$ cat src/rtl/pipe_pkg.sv
// Shared definitions for the hazard/forwarding block of the 5-stage RV64I pipeline.
// Provides:
//   - FWD_RF / FWD_WB / FWD_MEM : operand-select encodings driven to the execute stage
//   - REG_AW                    : register-index width
//   - pipe_tag                  : per-stage shadow tag {valid, rd, reg_write, mem_read, rs1, rs2}
//   - TAG_BUBBLE                : all-zero tag used to insert a bubble
//   - is_writer()               : a stage that really writes a non-x0 register
package pipe_pkg;

  localparam int REG_AW = 5;

  localparam logic [1:0] FWD_RF  = 2'b00;
  localparam logic [1:0] FWD_WB  = 2'b01;
  localparam logic [1:0] FWD_MEM = 2'b10;

  typedef struct packed {
    logic              valid;
    logic [REG_AW-1:0] rd;
    logic              reg_write;
    logic              mem_read;
    logic [REG_AW-1:0] rs1;
    logic [REG_AW-1:0] rs2;
  } pipe_tag;

  localparam pipe_tag TAG_BUBBLE = '0;

  // x0 is hard-wired to zero, so a write to it never produces a value worth forwarding.
  function automatic logic is_writer(input pipe_tag t);
    return t.valid & t.reg_write & (t.rd != {REG_AW{1'b0}});
  endfunction

endpackage

$ cat src/rtl/hazard_forward_unit_fwd_select.sv
// fwd_select: combinational operand-source select for one EX source register.
// Ports:
//   src_reg  in  REG_AW  source register of the instruction in EX
//   mem_tag  in  tag     shadow tag of the instruction in MEM
//   wb_tag   in  tag     shadow tag of the instruction in WB
//   sel      out 2       FWD_MEM, FWD_WB or FWD_RF
module fwd_select
  import pipe_pkg::*;
(
  input  logic [REG_AW-1:0] src_reg,
  input  pipe_tag           mem_tag,
  input  pipe_tag           wb_tag,
  output logic [1:0]        sel
);

  // Source-register fields of the MEM/WB tags play no part in forwarding.
  logic unused_tag_bits;
  assign unused_tag_bits = ^{mem_tag.rs1, mem_tag.rs2, wb_tag.rs1, wb_tag.rs2, wb_tag.mem_read};

  // MEM wins over WB because it holds the younger value; a load in MEM has no data yet.
  always_comb begin
    sel = FWD_RF;
    if (is_writer(mem_tag) && !mem_tag.mem_read && (mem_tag.rd == src_reg)) begin
      sel = FWD_MEM;
    end else if (is_writer(wb_tag) && (wb_tag.rd == src_reg)) begin
      sel = FWD_WB;
    end else begin
      sel = FWD_RF;
    end
  end

endmodule

$ cat src/rtl/hazard_forward_unit.sv
// hazard_forward_unit: forwarding selects, load-use stall and branch flush for the
// 5-stage RV64I pipeline, with stall/flush performance counters.
// Ports:
//   clk, reset                 pipeline clock (rising edge), synchronous active-high reset
//   id_valid, id_rs1, id_rs2,  tags of the instruction currently in ID
//   id_rd, id_reg_write,
//   id_mem_read
//   PCSrc                      taken-branch indication from EX (same cycle)
//   ForwardA, ForwardB         operand selects for EX (00 RF, 10 MEM, 01 WB)
//   stall                      hold PC and IF/ID, bubble into ID/EX
//   flush                      squash IF/ID and ID/EX
//   stall_count, flush_count   free-running wrap-around cycle counters
// The shadow tag struct width comes from pipe_pkg::REG_AW; the REG_AW parameter
// must be left at its default so the ports agree with the tag fields.
module hazard_forward_unit #(
  parameter int CNT_W  = 32,
  parameter int REG_AW = 5
) (
  input  logic              clk,
  input  logic              reset,
  input  logic              id_valid,
  input  logic [REG_AW-1:0] id_rs1,
  input  logic [REG_AW-1:0] id_rs2,
  input  logic [REG_AW-1:0] id_rd,
  input  logic              id_reg_write,
  input  logic              id_mem_read,
  input  logic              PCSrc,
  output logic [1:0]        ForwardA,
  output logic [1:0]        ForwardB,
  output logic              stall,
  output logic              flush,
  output logic [CNT_W-1:0]  stall_count,
  output logic [CNT_W-1:0]  flush_count
);

  import pipe_pkg::*;

  pipe_tag    ex_tag;
  pipe_tag    mem_tag;
  pipe_tag    wb_tag;
  pipe_tag    id_tag;
  logic [1:0] sel_a;
  logic [1:0] sel_b;
  logic       load_use;

  // Gather the ID-stage fields into a tag ready to enter EX.
  always_comb begin
    id_tag           = TAG_BUBBLE;
    id_tag.valid     = id_valid;
    id_tag.rd        = id_rd;
    id_tag.reg_write = id_reg_write;
    id_tag.mem_read  = id_mem_read;
    id_tag.rs1       = id_rs1;
    id_tag.rs2       = id_rs2;
  end

  fwd_select u_fwd_a (
    .src_reg (ex_tag.rs1),
    .mem_tag (mem_tag),
    .wb_tag  (wb_tag),
    .sel     (sel_a)
  );

  fwd_select u_fwd_b (
    .src_reg (ex_tag.rs2),
    .mem_tag (mem_tag),
    .wb_tag  (wb_tag),
    .sel     (sel_b)
  );

  // Load in EX whose destination is read by the valid instruction in ID.
  always_comb begin
    load_use = ex_tag.valid & ex_tag.mem_read & (ex_tag.rd != {REG_AW{1'b0}}) & id_valid &
               ((ex_tag.rd == id_rs1) | (ex_tag.rd == id_rs2));
  end

  // Control outputs; a flush overrides a stall so a squashed consumer never freezes the PC.
  always_comb begin
    ForwardA = FWD_RF;
    ForwardB = FWD_RF;
    stall    = 1'b0;
    flush    = 1'b0;
    if (!reset) begin
      flush = ex_tag.valid & PCSrc;
      stall = load_use & ~flush;
      if (ex_tag.valid) begin
        ForwardA = sel_a;
        ForwardB = sel_b;
      end else begin
        ForwardA = FWD_RF;
        ForwardB = FWD_RF;
      end
    end else begin
      ForwardA = FWD_RF;
      ForwardB = FWD_RF;
    end
  end

  // Shadow tag pipeline advancing in lock-step with the datapath registers.
  always_ff @(posedge clk) begin
    if (reset) begin
      ex_tag  <= TAG_BUBBLE;
      mem_tag <= TAG_BUBBLE;
      wb_tag  <= TAG_BUBBLE;
    end else begin
      wb_tag  <= mem_tag;
      mem_tag <= ex_tag;
      if (flush || stall) begin
        ex_tag <= TAG_BUBBLE;
      end else begin
        ex_tag <= id_tag;
      end
    end
  end

  // Performance counters; wrap naturally at 2^CNT_W.
  always_ff @(posedge clk) begin
    if (reset) begin
      stall_count <= {CNT_W{1'b0}};
      flush_count <= {CNT_W{1'b0}};
    end else begin
      if (stall) begin
        stall_count <= stall_count + {{(CNT_W-1){1'b0}}, 1'b1};
      end else begin
        stall_count <= stall_count;
      end
      if (flush) begin
        flush_count <= flush_count + {{(CNT_W-1){1'b0}}, 1'b1};
      end else begin
        flush_count <= flush_count;
      end
    end
  end

endmodule

$ cat config.mk
export PLATFORM = ihp-sg13g2
export DESIGN_NAME = hazard_forward_unit
export DESIGN_NICKNAME = d
export VERILOG_FILES = /design/src/rtl/pipe_pkg.sv /design/src/rtl/hazard_forward_unit_fwd_select.sv /design/src/rtl/hazard_forward_unit.sv
export SDC_FILE = /design/constraint.sdc
export NUM_CORES = 1
export LEC_CHECK = 0
export ABC_CLOCK_PERIOD_IN_PS = 2130
export BUFFER_PORTS_ARGS = -buffer_cell sg13g2_buf_2
export CORE_MARGIN = 30
export CORE_UTILIZATION = 45
export DETAILED_ROUTE_END_ITERATION = 6
export PLACE_DENSITY = 0.73
export SLEW_MARGIN = 20
export SYNTH_ARGS = -nofsm -noshare
export SYNTH_HDL_FRONTEND = slang
export SYNTH_HIERARCHICAL = 1
export SYNTH_SLANG_ARGS = --single-unit
$ cat constraint.sdc
create_clock -name clk -period 2.13 [get_ports clk]
set_input_delay 0.639 -clock clk [delete_from_list [all_inputs] [get_ports clk]]
set_output_delay 0.639 -clock clk [all_outputs]
set_load 0.01 [all_outputs]
=== Word-level counts from Yosys, hierarchy flattened ===
Index checks and enable logic that the tools add are counted.
Widths: inputs -> output; s select.

* Logic and storage cells: 56
* Output and inout port bits: 70
* Input port bits: 21
* Register bits: 97

* Reduce and logical (&&, ||, !) cells: 11
* Mux-type cells: 10
* Add/sub/neg operators: 2
* Bitwise logic cells: 12
* Equality and inequality tests: 6

{| class="wikitable"
|+ Operators with widths
! cell !! count
|-
| $add 32x1->32 const B || 2
|-
| $eq 5x5->1 || 6
|-
| $reduce_bool 5->1 || 3
|-
| $mux 2 || 6
|-
| $and 1x1->1 || 10
|-
| $logic_and 1x1->1 || 5
|-
| $mux 1 || 4
|-
| $reduce_or 2->1 || 1
|-
| $logic_not 1->1 || 1
|-
| $logic_or 1x1->1 || 1
|-
| $not 1->1 || 1
|-
| $or 1x1->1 || 1
|}

=== Depth between registers and ports, before layout ===
* Depth in word-level cells: 8
* Mapped depth: 9
* Depth with buffers taken out: 5

=== Modules after synthesis ===
Netlist, hierarchy kept.

{| class="wikitable"
|+ By module, submodules not included
! module !! seq. area each (µm²) !! area an instance (µm²) !! instances !! cells an instance
|-
| hazard_forward_unit || 5,780.7 || 10,053.6 || 1 || 551
|-
| fwd_select || 0.0 || 279.4 || 2 || 22
|}

=== Least setup slack after synthesis ===
Ideal clock, no wire load.

* Path kind: input-to-output
* Start: in reset
* End: out stall
* Data required time: 1,491 ps
* Path slack: 66 ps
* Stages on the path: 7
* Path buffers: 3
* Arrival: 1,425 ps
* Cells stage by stage: buf_1 > nor2b_2 > and4_1 > nand2_1 > buf_2 > buf_1 > nor2_1

* Longest elaborated chain between the ends: 1

{| class="wikitable"
|+ RTL lines
! item !! line !! text
|-
| from (decl) || hazard_forward_unit.sv:20 || <nowiki>input logic reset,</nowiki>
|-
| $mux 1 || hazard_forward_unit.sv:83 || <nowiki>if (!reset) begin</nowiki>
|-
| to (decl) || hazard_forward_unit.sv:30 || <nowiki>output logic stall,</nowiki>
|}

No other way between the ends.

=== Worst setup path after layout ===
* Start: in id_rs1[0]
* End: out stall

* Longest elaborated chain between the ends: 5

{| class="wikitable"
|+ RTL lines
! item !! line !! text
|-
| from (decl) || hazard_forward_unit.sv:22 || <nowiki>input logic [REG_AW-1:0] id_rs1,</nowiki>
|-
| $eq 5x5->1 || hazard_forward_unit.sv:74 || <nowiki>((ex_tag.rd == id_rs1) | (ex_tag.rd == id_rs2));</nowiki>
|-
| $or 1x1->1 || hazard_forward_unit.sv:74 ||
|-
| $and 1x1->1 || hazard_forward_unit.sv:73 || <nowiki>load_use = ex_tag.valid & ex_tag.mem_read & (ex_tag.rd != {REG_AW{1'b0}}) & id_valid &</nowiki>
|-
| $and 1x1->1 || hazard_forward_unit.sv:85 || <nowiki>stall = load_use & ~flush;</nowiki>
|-
| $mux 1 || hazard_forward_unit.sv:83 ||
|}

No other way between the ends.

==> impl_metrics.ini <==
[outcome]
outcome = complete, but fails checks
violations = max-fanout violations

[power_and_ir_drop]
ir_worst_vdd_v = 0.00814
powerDensity_nw_per_um2 = 371
p_leak_nw = 615

[floorplanning]
boundaryPins = 91
n_tap_cell = 0
rows = 38
die_x_um = 204
core_um2 = 20700
die_h_um = 204
start_util = 0.454
dieArea_um2 = 41800

[detailed_routing]
vias = 4144
wirelength_um = 18700
drt_first_pass_iters = 4
first_iter_violations = 215
viasPerCell = 5.34
drc = 0
ant_nets = 0
wire_per_inst_um = 24.1

[critical_path]
crit_required_ns = 1.49
ff2ff_path_depth = 5
r2r_start = flush_count[11]$_SDFFE_PP0P_
path_cells = buf_2 -> xor2_1 -> nor3_1 -> a22oi_1 -> nor2_1 -> buf_2
path_class = input pin to output pin
cp_num_buf_inv = 2
critical_path.startpoint_type = input pin
max_stage_delay_ns = 0.14
end_kind = output pin
crit_family = simple AND/OR/NAND/NOR gates
crit_path_frequent_cell = buf_2
r2r-end = flush_count[30]$_SDFFE_PP0P_
slowest_stage = a22oi_1
startpoint = id_rs1[0]
worstPathArrival_ns = 1.26
cp_max_fo = 2
rrSetupSlack_ns = 0.45

[min_path]
hold_depth = 1
holdCritStartpoint = ex_tag[11]$_SDFF_PP0_
hold_end = mem_tag[11]$_SDFF_PP0_
min_path_type = flop to flop

[cells_and_area]
fill_cells = 1138
final_cell_mix = 97 x dfrbpq_1, 97 x tiehi, 91 x buf_2
syn2layout_area_growth_pct = 25.6
layout.nets = 784
diodes = 0
fin_cells = 776
final_area_um2 = 11800
post-route-util = 0.570
layout-drive-gt1-share = 0.166

[timing]
worst_pin_slew_ns = 0.375
slew_headroom = 0.850
period_needed_ns = 1.90
fmax_ghz = 0.526
hold_viol = 0
tns_ns = 0
fin_crit_sh = 0.893
clock_skew_ns = 0.0176
setup_viol = 0
maxSlewViolCount = 0
rsz0062_at_grt = false
drv_fanout = 1

[global_routing]
antenna_found_initial = 0
busiest_layer = Metal2
grt.total_usage = 0.0609
metal3_usage = 0.0826
grt_max_degree = 17
use_metal2 = 0.171
grt_pass1_vias = 4199
grt_pass1_wl_um = 29200
grt_use_metal4 = 0
grt_overflow_total = 0

[synth]
syn-instance-count = 553
syn_area_um2 = 9390
yosys_warnings = 5
avgSynthCellArea_um2 = 17.0

[clock_network]
clock_path_buffers = 2
cts_hold_buffers = 0
cts_root_buffer = buf_8
clk_pin_slew_ns = 0.03
clock_sinks = 97
cts-resized-gates = 0
cts_tree = built
cts_setup_buffers = 0
clk_latency_ns = 0.30
htree_levels = 4
cts_made_buffers = 17

[run]
maxCapViolCount = 0

[placed_design]
dpl.hpwl_um = 15200
dpl_cell_area_um2 = 11000
place_inst = 744
placement.io_buffers = 90
gp_congestion = 0.526
## through the flow
stage               setup WS [ns]  hold slack (ns)  power, W
finish                      0.227            0.263   0.00438
global route                0.167            0.271   0.00450
CTS                         0.205            0.263   0.00442
detailed placement          0.106            0.253   0.00269
global placement            0.160            0.249   0.00268
floorplan                  0.0657            0.246   0.00263
## where the power goes
| group | internal [W] | switching (W) |
|---|---|---|
| combinational | 0.0000600 | 0.0000900 |
| sequential | 0.00250 | 0.0000184 |
| clock | 0.00115 | 0.000569 |
| total | 0.00370 | 0.000677 |
## how the worst max path moves through the flow
stage / endpoint / slack (ns) / depth (start not counted)
2_1_floorplan: stall / 0.07 / 7
3_3_place_gp: stall_count[21]$_SDFFE_PP0P_ / 0.16 / 8
3_5_place_dp: stall_count[23]$_SDFFE_PP0P_ / 0.11 / 9
4_1_cts: stall / 0.21 / 6
5_1_grt: stall / 0.17 / 6
6_report: stall / 0.23 / 6
## area by class of cell
class                           count  area (µm²)  area share
Clock buffer                       17         749      0.0635
Clock inverter                     15        81.6     0.00692
Inverter                           35         191      0.0162
Multi-Input combinational cell    384        4170       0.353
Sequential cell                    97        4750       0.403
Tie cell                           97         704      0.0597
Timing Repair Buffer              131        1150      0.0974
## sequential cells by signal, indices dropped and copies added (netlist names)
register     count
mem_tag          8
flush_count     32
stall_count     32
ex_tag          18
wb_tag           7
## layer usage
layer	up-vias	routed length (µm)	part of all wire
Metal2	1796	11300	0.61
Metal5	-	0	0
Metal4	0	390	0.021
Metal1	2271	-	-
Metal3	77	6990	0.37
(Power assumes the default switching activity.)
